$ cat src/rtl/multicycle_controller_pkg.sv
// rtl/multicycle_controller_pkg.sv - shared types and RV32I opcode constants for the multicycle controller
package multicycle_controller_pkg;

  typedef enum logic [2:0] {
    ST_START   = 3'd0,
    ST_FETCH   = 3'd1,
    ST_DECODE  = 3'd2,
    ST_EXECUTE = 3'd3,
    ST_MEM     = 3'd4,
    ST_WB      = 3'd5,
    ST_TRAP    = 3'd6
  } ctrl_state_e;

  typedef enum logic [1:0] {
    PC_PLUS4  = 2'd0,
    PC_BRANCH = 2'd1,
    PC_JAL    = 2'd2,
    PC_JALR   = 2'd3
  } pc_sel_e;

  typedef enum logic [1:0] {
    WB_ALU = 2'd0,
    WB_MEM = 2'd1,
    WB_PC4 = 2'd2,
    WB_IMM = 2'd3
  } wb_sel_e;

  localparam logic [6:0] OP_ALU    = 7'b0110011;
  localparam logic [6:0] OP_ALUI   = 7'b0010011;
  localparam logic [6:0] OP_LOAD   = 7'b0000011;
  localparam logic [6:0] OP_STORE  = 7'b0100011;
  localparam logic [6:0] OP_BRANCH = 7'b1100011;
  localparam logic [6:0] OP_JAL    = 7'b1101111;
  localparam logic [6:0] OP_JALR   = 7'b1100111;
  localparam logic [6:0] OP_LUI    = 7'b0110111;
  localparam logic [6:0] OP_AUIPC  = 7'b0010111;

  function automatic logic is_valid_opcode(input logic [6:0] op);
    return (op == OP_ALU)    || (op == OP_ALUI)  || (op == OP_LOAD)  ||
           (op == OP_STORE)  || (op == OP_BRANCH) || (op == OP_JAL)  ||
           (op == OP_JALR)   || (op == OP_LUI)    || (op == OP_AUIPC);
  endfunction

endpackage

$ cat src/rtl/retire_counter.sv
// rtl/retire_counter.sv - 64-bit enable-driven counter, wraps to zero
module retire_counter (
  input  logic        clk_i,
  input  logic        rst_ni,
  input  logic        en_i,
  output logic [63:0] count_o
);

  logic [63:0] count_q;
  logic [63:0] count_d;

  assign count_d = en_i ? count_q + 64'd1 : count_q;

  always_ff @(posedge clk_i or negedge rst_ni) begin
    if (!rst_ni) begin
      count_q <= 64'd0;
    end else begin
      count_q <= count_d;
    end
  end

  assign count_o = count_q;

endmodule

$ cat src/rtl/multicycle_controller.sv
// rtl/multicycle_controller.sv - RV32I multi-cycle control FSM (fetch/decode/execute/mem/wb)
// Optional retired-instruction counter under MULTICYCLE_RETIRE_CNT_EN.
module multicycle_controller
  import multicycle_controller_pkg::*;
#(
  parameter logic [31:0] RESET_PC = 32'h0000_0000
) (
  input  logic        clk_i,
  input  logic        rst_ni,
  input  logic [31:0] inst_i,
  output logic        imem_req_o,
  input  logic        imem_rvalid_i,
  output logic        dmem_req_o,
  output logic        dmem_we_o,
  input  logic        dmem_rvalid_i,
  input  logic        branch_taken_i,
  output logic [6:0]  opcode_o,
  output logic        ir_we_o,
  output logic        pc_we_o,
  output logic [1:0]  pc_sel_o,
  output logic [31:0] pc_reset_val_o,
  output logic        rf_we_o,
  output logic [1:0]  wb_sel_o,
  output logic        illegal_o,
  output logic [2:0]  state_o
`ifdef MULTICYCLE_RETIRE_CNT_EN
  ,
  output logic [63:0] instret_o
`endif
);

  ctrl_state_e state_q, state_d;
  logic [6:0]  opcode_q;

  logic is_load, is_store, is_branch;
  assign is_load   = (opcode_q == OP_LOAD);
  assign is_store  = (opcode_q == OP_STORE);
  assign is_branch = (opcode_q == OP_BRANCH);

  // Only the opcode field is consumed here; the rest of the word goes to the datapath.
  logic unused_inst;
  assign unused_inst = ^inst_i[31:7];

  always_ff @(posedge clk_i or negedge rst_ni) begin
    if (!rst_ni) begin
      state_q <= ST_START;
    end else begin
      state_q <= state_d;
    end
  end

  always_ff @(posedge clk_i or negedge rst_ni) begin
    if (!rst_ni) begin
      opcode_q <= 7'h00;
    end else if (state_q == ST_FETCH && imem_rvalid_i) begin
      opcode_q <= inst_i[6:0];
    end
  end

  always_comb begin
    state_d = state_q;
    case (state_q)
      ST_START:   state_d = ST_FETCH;
      ST_FETCH:   if (imem_rvalid_i) state_d = ST_DECODE;
      ST_DECODE:  state_d = is_valid_opcode(opcode_q) ? ST_EXECUTE : ST_TRAP;
      ST_EXECUTE: begin
        if (is_branch)                 state_d = ST_FETCH;
        else if (is_load || is_store)  state_d = ST_MEM;
        else                           state_d = ST_WB;
      end
      ST_MEM:     if (dmem_rvalid_i) state_d = is_store ? ST_FETCH : ST_WB;
      ST_WB:      state_d = ST_FETCH;
      ST_TRAP:    state_d = ST_TRAP;
      default:    state_d = ST_START;
    endcase
  end

  always_comb begin
    imem_req_o = 1'b0;
    ir_we_o    = 1'b0;
    dmem_req_o = 1'b0;
    dmem_we_o  = 1'b0;
    pc_we_o    = 1'b0;
    pc_sel_o   = PC_PLUS4;
    rf_we_o    = 1'b0;
    wb_sel_o   = WB_ALU;
    illegal_o  = 1'b0;
    case (state_q)
      ST_FETCH: begin
        imem_req_o = 1'b1;
        ir_we_o    = imem_rvalid_i;
      end
      ST_EXECUTE: begin
        if (is_branch) begin
          pc_we_o  = 1'b1;
          pc_sel_o = branch_taken_i ? PC_BRANCH : PC_PLUS4;
        end
      end
      ST_MEM: begin
        dmem_req_o = 1'b1;
        dmem_we_o  = is_store;
        pc_we_o    = is_store && dmem_rvalid_i;
      end
      ST_WB: begin
        rf_we_o = 1'b1;
        pc_we_o = 1'b1;
        if (is_load)                                          wb_sel_o = WB_MEM;
        else if (opcode_q == OP_JAL || opcode_q == OP_JALR)   wb_sel_o = WB_PC4;
        else if (opcode_q == OP_LUI)                          wb_sel_o = WB_IMM;
        if (opcode_q == OP_JAL)       pc_sel_o = PC_JAL;
        else if (opcode_q == OP_JALR) pc_sel_o = PC_JALR;
      end
      ST_TRAP:  illegal_o = 1'b1;
      default: ;
    endcase
  end

  assign opcode_o       = opcode_q;
  assign state_o        = state_q;
  assign pc_reset_val_o = RESET_PC;

`ifdef MULTICYCLE_RETIRE_CNT_EN
  retire_counter u_retire_counter (
    .clk_i   (clk_i),
    .rst_ni  (rst_ni),
    .en_i    (pc_we_o),
    .count_o (instret_o)
  );
`endif

endmodule

$ cat config.mk
export PLATFORM = ihp-sg13g2
export DESIGN_NAME = multicycle_controller
export DESIGN_NICKNAME = d
export VERILOG_FILES = /design/src/rtl/multicycle_controller_pkg.sv /design/src/rtl/retire_counter.sv /design/src/rtl/multicycle_controller.sv
export SDC_FILE = /design/constraint.sdc
export NUM_CORES = 1
export LEC_CHECK = 0
export BUFFER_PORTS_ARGS = -buffer_cell sg13g2_buf_2
export CAP_MARGIN = 0
export CORE_AREA = 18 18 81 84
export DETAILED_ROUTE_END_ITERATION = 8
export DIE_AREA = 0 0 99 102
export GPL_TIMING_DRIVEN = 0
export PLACE_DENSITY_LB_ADDON = 0.05
export SLEW_MARGIN = 10
export SYNTH_ARGS = -nofsm -noshare
export SYNTH_HDL_FRONTEND = slang
export SYNTH_SLANG_ARGS = --single-unit
$ cat constraint.sdc
create_clock -name clk_i -period 1.9 [get_ports clk_i]
set_input_delay 0.38 -clock clk_i [delete_from_list [all_inputs] [get_ports clk_i]]
set_output_delay 0.38 -clock clk_i [all_outputs]
set_load 0.05 [all_outputs]
==> run metrics, run 1 <==
run status completed; achievable frequency 614 MHz; Finish-stage setup viols 0; post_cts resized 0; Final Skew 0.00343 ns; CTS tree done; CP required 1.52 ns; Critical Path AT between 1 and 1.5 ns; die height approximately 100 um; ANT cells 0; Reg2Reg Setup Slack ~0.63 ns; DIE AREA about 10000 um^2; routability cong. about 0.53; multi-input logic area around 650 um^2; # hold bufs at CTS 0; CTS Sinks 10; Pre-antenna DRT Iters 4; hold depth 1; Initial DRC Count 40; Distinct cells, synth 26; setup_tns 0 ns; CP endpoint kind output port; WP buf/inv 2; vias in the first global route roughly 870; hpwl dp about 3.2 mm; Max VDD drop 3.98 mV; CP startpoint kind flop; Skew-Pair Late Insertion Delay approximately 0.15 ns; PortBufs 32; Clock transition at path regs ~0.050 ns; Metal2 wire length ~1.8 mm; first-pass GRT wire length 5.50 mm; Tcrit/Tclk final 0.857; via count slightly above 800; Final WS setup between 0.2 and 0.3 ns; GR Overflow Total 0; initial antenna violation count 0; syn_area_per_cell around 13 um^2; final hold violation count 0; reg-to-reg endpoint opcode_o[0]; Syn-to-layout area delta 39.6%; Rows 17; WHS Endpoint opcode_o[0]; PD cells 683 nW/um^2; Inserted Clock Buffers 3; largest net degree at the start of global routing 9; Pins Over Slew Limit 0; hold path startpoint opcode_o[0]; drc violations 0; WL per Instance 20.1 um; Period minus WS final roughly 1.6 ns; R2R cell count 7; core area 4010 um^2; warnings from Yosys 1; WL Metal4 57 um; synthesized area about 1500 um^2; Slew @ Worst Pin ~0.23 ns; share of cells above drive strength 1 0.228; Max Cap Viol 0; Critical R2R Launch state_o[1]; Starting Density 0.365; Synth area leaders dfrbpq_1, buf_1, mux2_1; cells along the critical path buf_1 > nor2b_2 > nand4_1 > nor3_2 > a21o_1 > buf_2; FF+latch count, synth 10; All-Layer GR Usage 0.0497; Die X between 90 and 100 um; Synth area leader dfrbpq_1; Crit Path Max Fanout 8; H-Tree Depth 1; max-fanout violation count 0; wire length on Metal3 ~1.7 mm; post-synth top area share 0.335; final wirelength ~3.6 mm; hold crit path type reg2reg; post-layout net count approximately 220; filler cell count roughly 250; count leader, synth buf_1; FF+latch area slightly below 500 um^2; Main synth FF type dfrbpq_1; Root Driver buf_2; tap cell count 0; Max stage delay cell, worst path nand4_1; dpl ws around 0.42 ns; synth cell count leaders buf_1, dfrbpq_1, mux2_1, nand2_1, nor2_1; Max clock buf depth 2; Post-CTS Setup Inserts 0; CP max stage delay between 0.2 and 0.25 ns; vias per inst roughly 4.5; leakage dissipation around 130 nW; DRT antenna net count 0; Slew HR 0.908; Setup CP Type reg2out; cell count after synthesis between 100 and 150; Top delay family on crit path simple AND/OR/NAND/NOR gates; register area share after synthesis 0.335; unrepaired setup endpoints after global routing no; io pins 90
-- per-stage QoR --
stage	power, mW	hold slack (ns)	util	instance area, um^2	instances
floorplan	1.12	0.457	-	1690	140
global placement	1.31	0.351	0.493	1980	172
detailed placement	1.33	0.355	0.502	2010	177
CTS	1.40	0.369	0.509	2040	180
global route	1.48	0.384	0.509	2040	180
finish	1.39	0.363	0.509	2040	180
-- worst max path at each step --
stage | from | to | slack (ns) | cells past startpoint
detailed placement | state_o[2] | pc_sel_o[0] | 0.42 | 6
CTS | state_o[2] | pc_sel_o[0] | 0.24 | 6
finish | state_o[1] | pc_sel_o[0] | 0.27 | 6
global placement | state_o[0] | pc_sel_o[0] | 0.49 | 5
floorplan | state_o[0] | pc_sel_o[0] | 0.13 | 4
global route | state_o[1] | pc_sel_o[0] | 0.17 | 6
-- cell usage in the layout (no fill, tap or decap), types with 3 or more instances in the layout --
cell type,n
a21o_1,4
a21oi_1,3
a22oi_1,4
and2_1,4
buf_1,37
buf_2,36
dfrbpq_1,10
inv_1,4
mux2_1,7
nand2_1,5
nand2b_1,4
nor2_1,5
nor2b_1,4
or4_1,3
tielo,32
-- state kept, by name, indices dropped and copies added, names as in the netlist --
register  cells
opcode_o      7
state_o       3
-- cells by family after synthesis --
group           after synthesis  synth area share
compound gates               13            0.0954
mux                           7            0.0869
buf+inv                      39             0.212
other cells                   1           0.00496
simple gates                 39             0.266
flops                        10             0.335
-- metal layers --
metal / track usage / up-vias / share of wire
Metal1: - / 454 / -
Metal2: 0.122 / 340 / 0.51
Metal3: 0.0806 / 15 / 0.48
Metal4: 0 / 0 / 0.016
Metal5: 0 / - / 0
-- report_power, final --
group	internal [mW]	total, mW	switching [mW]
Clock	0.0313	0.0687	0.0373
Combinational	0.294	0.822	0.528
Sequential	0.425	0.503	0.0778
-- cell type report --
cell class                      count  share of cell area
Multi-Input combinational cell     59               0.321
Sequential cell                    10               0.240
Timing Repair Buffer               37               0.160
Buffer                             35               0.141
Tie cell                           32               0.114
Clock buffer                        3              0.0133
Inverter                            4              0.0107
No activity file was read; power rests on OpenSTA's default activity.
==> run 2: changes to the inputs <==
--- a/config.mk
+++ b/config.mk
@@ -7,9 +7,8 @@
 export LEC_CHECK = 0
 export BUFFER_PORTS_ARGS = -buffer_cell sg13g2_buf_2
 export CAP_MARGIN = 0
-export CORE_AREA = 18 18 81 84
+export CORE_UTILIZATION = 38
 export DETAILED_ROUTE_END_ITERATION = 8
-export DIE_AREA = 0 0 99 102
 export GPL_TIMING_DRIVEN = 0
 export PLACE_DENSITY_LB_ADDON = 0.05
 export SLEW_MARGIN = 10
==> constraint.sdc (replaced) <==
create_clock -name clk_i -period 1.8 [get_ports clk_i]
set_input_delay 0.36 -clock clk_i [delete_from_list [all_inputs] [get_ports clk_i]]
set_output_delay 0.36 -clock clk_i [all_outputs]
set_load 0.05 [all_outputs]
==> run metrics, run 2 (same netlist as run 1, synthesis figures left out) <==
final hold violation count 0 (unchanged); leakage dissipation 110 nW (-16%); Period minus WS final between 1.5 and 2 ns; Syn-to-layout area delta 39.6% (unchanged); achievable frequency 616 MHz; Hold WS 0.370 ns (+0.00710 ns); max reg flops 7 (unchanged); WP buf/inv 3 (+1); die height 97.0 um (-4.9%); filler cell count 244 (-1.2%); Seq pwr share 0.360 (about the same); max-fanout violation count 0 (unchanged); Crit Path Max Fanout 8 (unchanged); cells along the critical path buf_8 > buf_1 > nand4_1 > nor3_2 > a21o_1 > buf_2; DP Area 2010 um^2 (unchanged); unrepaired setup endpoints after global routing no; Root Driver buf_2; hpwl dp 3.21 mm (+1.1%); CTS Sinks 10 (unchanged); Final Skew 0.00461 ns (+0.00118 ns); WL per Instance 20.4 um (+1.7%); H-Tree Depth 1 (unchanged); PortBufs 32 (unchanged); Finish-stage setup viols 0 (unchanged); Clock transition at path regs 0.05 ns (about the same); ANT cells 0 (unchanged); commonest cells after routing, fill and taps aside buf_1, buf_2, tielo, dfrbpq_1, mux2_1; CTS tree done; commonest non-fill, non-tap cell in the layout buf_1; # hold bufs at CTS 0 (unchanged); core area 3720 um^2 (-7.3%); first-pass GRT wire length 5.66 mm (+2.9%); io pins 90 (unchanged); Critical Path AT 1.26 ns (about the same); Clk pwr share 0.052 (+0.003); drc violations 0 (unchanged); initial antenna violation count 0 (unchanged); post-route design area 2040 um^2 (unchanged); setup_tns 0 ns (unchanged); FF+latch area 490 um^2 (unchanged); Slew @ Worst Pin 0.255 ns (+0.0237 ns); Final Util 0.549 (+0.0403); post_cts resized 0 (unchanged); Setup CP Type reg2out; hold crit path type reg2reg; Top delay family on crit path simple AND/OR/NAND/NOR gates; All-Layer GR Usage 0.0557 (+0.00600); post-layout net count 219 (unchanged); Post-CTS Setup Inserts 0 (unchanged); final wirelength 3.68 mm (+1.7%); Max VDD drop 7.01 mV (+76%); logic gate share of total power 0.589 (about the same); sw power 687 uW (+6.8%); Pins Over Slew Limit 0 (unchanged); Max stage delay cell, worst path nand4_1; Switching Fraction 0.465 (+0.00303); tap cell count 0 (unchanged); CP endpoint kind output port; Starting Density 0.394 (+0.0288); DRT antenna net count 0 (unchanged); via count 784 (-3.1%); run status completed; Rows 16 (-1); PD cells 725 nW/um^2 (+6.1%); routability cong. 0.547 (+3.5%); Tcrit/Tclk final 0.902; DIE AREA 9420 um^2 (-6.8%); GR Overflow Total 0 (unchanged); Die X 97.0 um (-2.0%); share of cells above drive strength 1 0.228 (unchanged); Skew-Pair Late Insertion Delay 0.16 ns (about the same); Max Cap Viol 0 (unchanged); Initial DRC Count 34 (-15%); CP required 1.44 ns (-0.08 ns); vias per inst 4.36 (-3.1%); Max clock buf depth 2 (unchanged); vias in the first global route 874 (+0.58%); largest net degree at the start of global routing 9 (unchanged); Slew HR 0.898 (-0.00947); multi-input logic area 655 um^2 (unchanged); CP max stage delay 0.26 ns (+0.02 ns); internal power 792 uW (+5.5%); CP startpoint kind flop; Inserted Clock Buffers 3 (unchanged); Pre-antenna DRT Iters 4 (unchanged)
run 2: cell counts in the layout (fill, tap and decap cells not counted):
Identical to the previous run, type by type.
run 2: final timing paths:
check | endpoint | slack [ns] | from | depth (start not counted)
setup / recovery | pc_sel_o[0] | 0.18 | state_o[2] | 6
hold / removal | opcode_o[1] | 0.37 | opcode_o[1] | 1
setup reg to reg | opcode_o[1] | 0.53 | state_o[1] | 7
hold reg to reg | opcode_o[1] | 0.37 | opcode_o[1] | 1
max in group asynchronous | state_o[0] | 1.13 | rst_ni | 2
min in group asynchronous | state_o[2] | 0.39 | rst_ni | 1
run 2: layout make-up:
class	instances	area share
inverters	4	0.0107
tie cells	32	0.114
flip-flops and latches	10	0.240
clock buffers	3	0.0133
plain buffers	35	0.141
repair buffers	37	0.160
multi-input cells	59	0.321
run 2: worst register-to-register path, stage delays in order (launching register included):
cell	delay, ns
dfrbpq_1	0.20
buf_1	0.14
nor2b_2	0.10
nor2b_2	0.13
and2_1	0.12
buf_8	0.07
buf_1	0.19
mux2_1	0.20
run 2: power groups by stage:
stage	Combinational, mW	Sequential [mW]	Clock [mW]
after floorplan	0.487	0.698	0
after global placement	0.837	0.541	0
after detailed placement	0.872	0.537	0
after CTS	0.875	0.533	0.0775
after global routing	0.935	0.547	0.0886
final	0.871	0.532	0.0764
run 2: layer usage:
metal / up-vias / track usage / wire (um)
Metal5: - / 0 / 0
Metal4: 0 / 0 / 0
Metal3: 0 / 0.0883 / 1700
Metal2: 327 / 0.142 / 1980
Metal1: 457 / - / -
run 2: metrics by stage:
stage / instances / worst slack (ns) / power, mW
3_3_place_gp: 172 / 0.413 / 1.38
3_5_place_dp: 177 / 0.354 / 1.41
5_1_grt: 180 / 0.0528 / 1.57
6_report: 180 / 0.176 / 1.48
2_1_floorplan: 140 / 0.0480 / 1.18
4_1_cts: 180 / 0.165 / 1.48
==> run 3: changes to the inputs <==
--- a/config.mk
+++ b/config.mk
@@ -9,7 +9,6 @@
 export CAP_MARGIN = 0
 export CORE_UTILIZATION = 38
 export DETAILED_ROUTE_END_ITERATION = 8
-export GPL_TIMING_DRIVEN = 0
 export PLACE_DENSITY_LB_ADDON = 0.05
 export SLEW_MARGIN = 10
 export SYNTH_ARGS = -nofsm -noshare
==> constraint.sdc (replaced) <==
create_clock -name clk_i -period 1.8 [get_ports clk_i]
set_input_delay 0.27 -clock clk_i [delete_from_list [all_inputs] [get_ports clk_i]]
set_output_delay 0.27 -clock clk_i [all_outputs]
set_load 0.05 [all_outputs]
==> run metrics, run 3 (same netlist as run 1, synthesis figures left out) <==
run status completed; Starting Density 0.394 (unchanged); sw power 665 uW (-3.3%); core area 3720 um^2 (unchanged); Die X 97.0 um (unchanged); commonest cells after routing, fill and taps aside buf_2, tielo, dfrbpq_1, mux2_1; hold crit path type in2reg; CP endpoint kind output port; die height 97.0 um (unchanged); Final WS setup 0.302 ns (+0.127 ns); Metal2 wire length 1.68 mm (-15%); filler cell count 241 (-1.2%); CTS tree done; Initial DRC Count 42 (+24%); logic gate share of total power 0.563 (-0.026); post_cts resized 0 (unchanged); achievable frequency 668 MHz (+8.5%); commonest non-fill, non-tap cell in the layout buf_2; DRT antenna net count 0 (unchanged); leakage dissipation 127 nW (+15%); io pins 90 (unchanged); Finish-stage setup viols 0 (unchanged); post-route design area 1750 um^2 (-14%); Pins Over Slew Limit 0 (unchanged); CP required 1.53 ns (+0.09 ns); Crit Path Max Fanout 6 (-2); first-pass GRT wire length 5.13 mm (-9.3%); wire length on Metal3 1.65 mm (-2.9%); Max Cap Viol 0 (unchanged); vias per inst 4.86 (+11%); final hold violation count 0 (unchanged); hpwl dp 2.92 mm (-9.2%); setup_tns 0 ns (unchanged); dpl ws 0.456 ns (+0.102 ns); Placed Cells 142 (-20%); Post-CTS Setup Inserts 0 (unchanged); CP startpoint kind flop; Rows 16 (unchanged); Syn-to-layout area delta 19.9%; Switching Fraction 0.471 (+0.00634); Critical Path AT 1.23 ns (-0.03 ns); Clock transition at path regs 0.05 ns (about the same); internal power 746 uW (-5.8%); vias in the first global route 800 (-8.5%); Setup CP Type reg2out; max-fanout violation count 0 (unchanged); All-Layer GR Usage 0.0506 (-0.00512); DP Area 1730 um^2 (-14%); Clk pwr share 0.052 (about the same); drc violations 0 (unchanged); Inserted Clock Buffers 3 (unchanged); largest net degree at the start of global routing 9 (unchanged); GR Overflow Total 0 (unchanged); initial antenna violation count 0 (unchanged); hold depth 2 (+1); Final Skew 0.00103 ns (-0.00357 ns); Period minus WS final 1.50 ns (-0.127 ns); tap cell count 0 (unchanged); final wirelength 3.35 mm (-8.9%); unrepaired setup endpoints after global routing no; # hold bufs at CTS 0 (unchanged); H-Tree Depth 1 (unchanged); Seq pwr share 0.385 (+0.025); Tcrit/Tclk final 0.832 (-0.0704); R2R cell count 5 (-2); Slew HR 0.894 (-0.00420); Max clock buf depth 2 (unchanged); Pre-antenna DRT Iters 4 (unchanged); Final Util 0.472 (-0.0776); Root Driver buf_2; post-layout net count 184 (-16%); share of cells above drive strength 1 0.262 (+0.0343); Hold WS 0.303 ns (-0.0672 ns); PD cells 805 nW/um^2 (+11%); final cell count without fillers 145 (-19%); PortBufs 32 (unchanged); total power 1.41 mW (-4.6%); max reg flops 7 (unchanged); WL Metal4 26 um (+26 um); via count 704 (-10%); Skew-Pair Late Insertion Delay 0.15 ns (about the same); CTS Sinks 10 (unchanged); Max VDD drop 5.95 mV (-15%); ANT cells 0 (unchanged); routability cong. 0.548 (+0.20%); Slew @ Worst Pin 0.265 ns (+0.0105 ns); DIE AREA 9420 um^2 (unchanged); WL per Instance 23.1 um (+13%)
-- run 3: power groups by stage --
stage               clock, mW  sequential, mW  combinational [mW]
floorplan                   0           0.698               0.487
CTS                    0.0746           0.546               0.800
global route           0.0860           0.562               0.853
detailed placement          0           0.551               0.798
finish                 0.0738           0.543               0.794
global placement            0           0.547               0.796
-- run 3: final cells by class --
| cell class | count | area (um^2) | area share |
|---|---|---|---|
| Sequential cell | 10 | 490 | 0.280 |
| Timing Repair Buffer | 37 | 327 | 0.186 |
| Tie cell | 32 | 232 | 0.133 |
| Clock buffer | 3 | 27.2 | 0.0155 |
| Inverter | 4 | 21.8 | 0.0124 |
| Multi-Input combinational cell | 59 | 655 | 0.374 |
-- run 3: metal layers --
| layer | vias up | part of all wire | global-route usage |
|---|---|---|---|
| Metal1 | 383 | - | - |
| Metal2 | 311 | 0.50 | 0.131 |
| Metal3 | 10 | 0.49 | 0.0785 |
| Metal4 | 0 | 0.0078 | 0 |
| Metal5 | - | 0 | 0 |
-- run 3: final timing paths --
check                       startpoint     endpoint  slack (ns)
setup / recovery            state_o[0]  pc_sel_o[0]        0.30
hold / removal               inst_i[3]  opcode_o[3]        0.30
setup reg to reg            state_o[0]  opcode_o[4]        0.65
hold reg to reg            opcode_o[0]  opcode_o[0]        0.37
max in group asynchronous       rst_ni   state_o[0]        1.25
min in group asynchronous       rst_ni  opcode_o[6]        0.32
-- run 3: critical path: stages (launching register included) --
cell      delay (ns)
dfrbpq_1        0.24
nor2b_2         0.15
nand4_1         0.27
nor3_2          0.15
a21o_1          0.13
buf_2           0.14
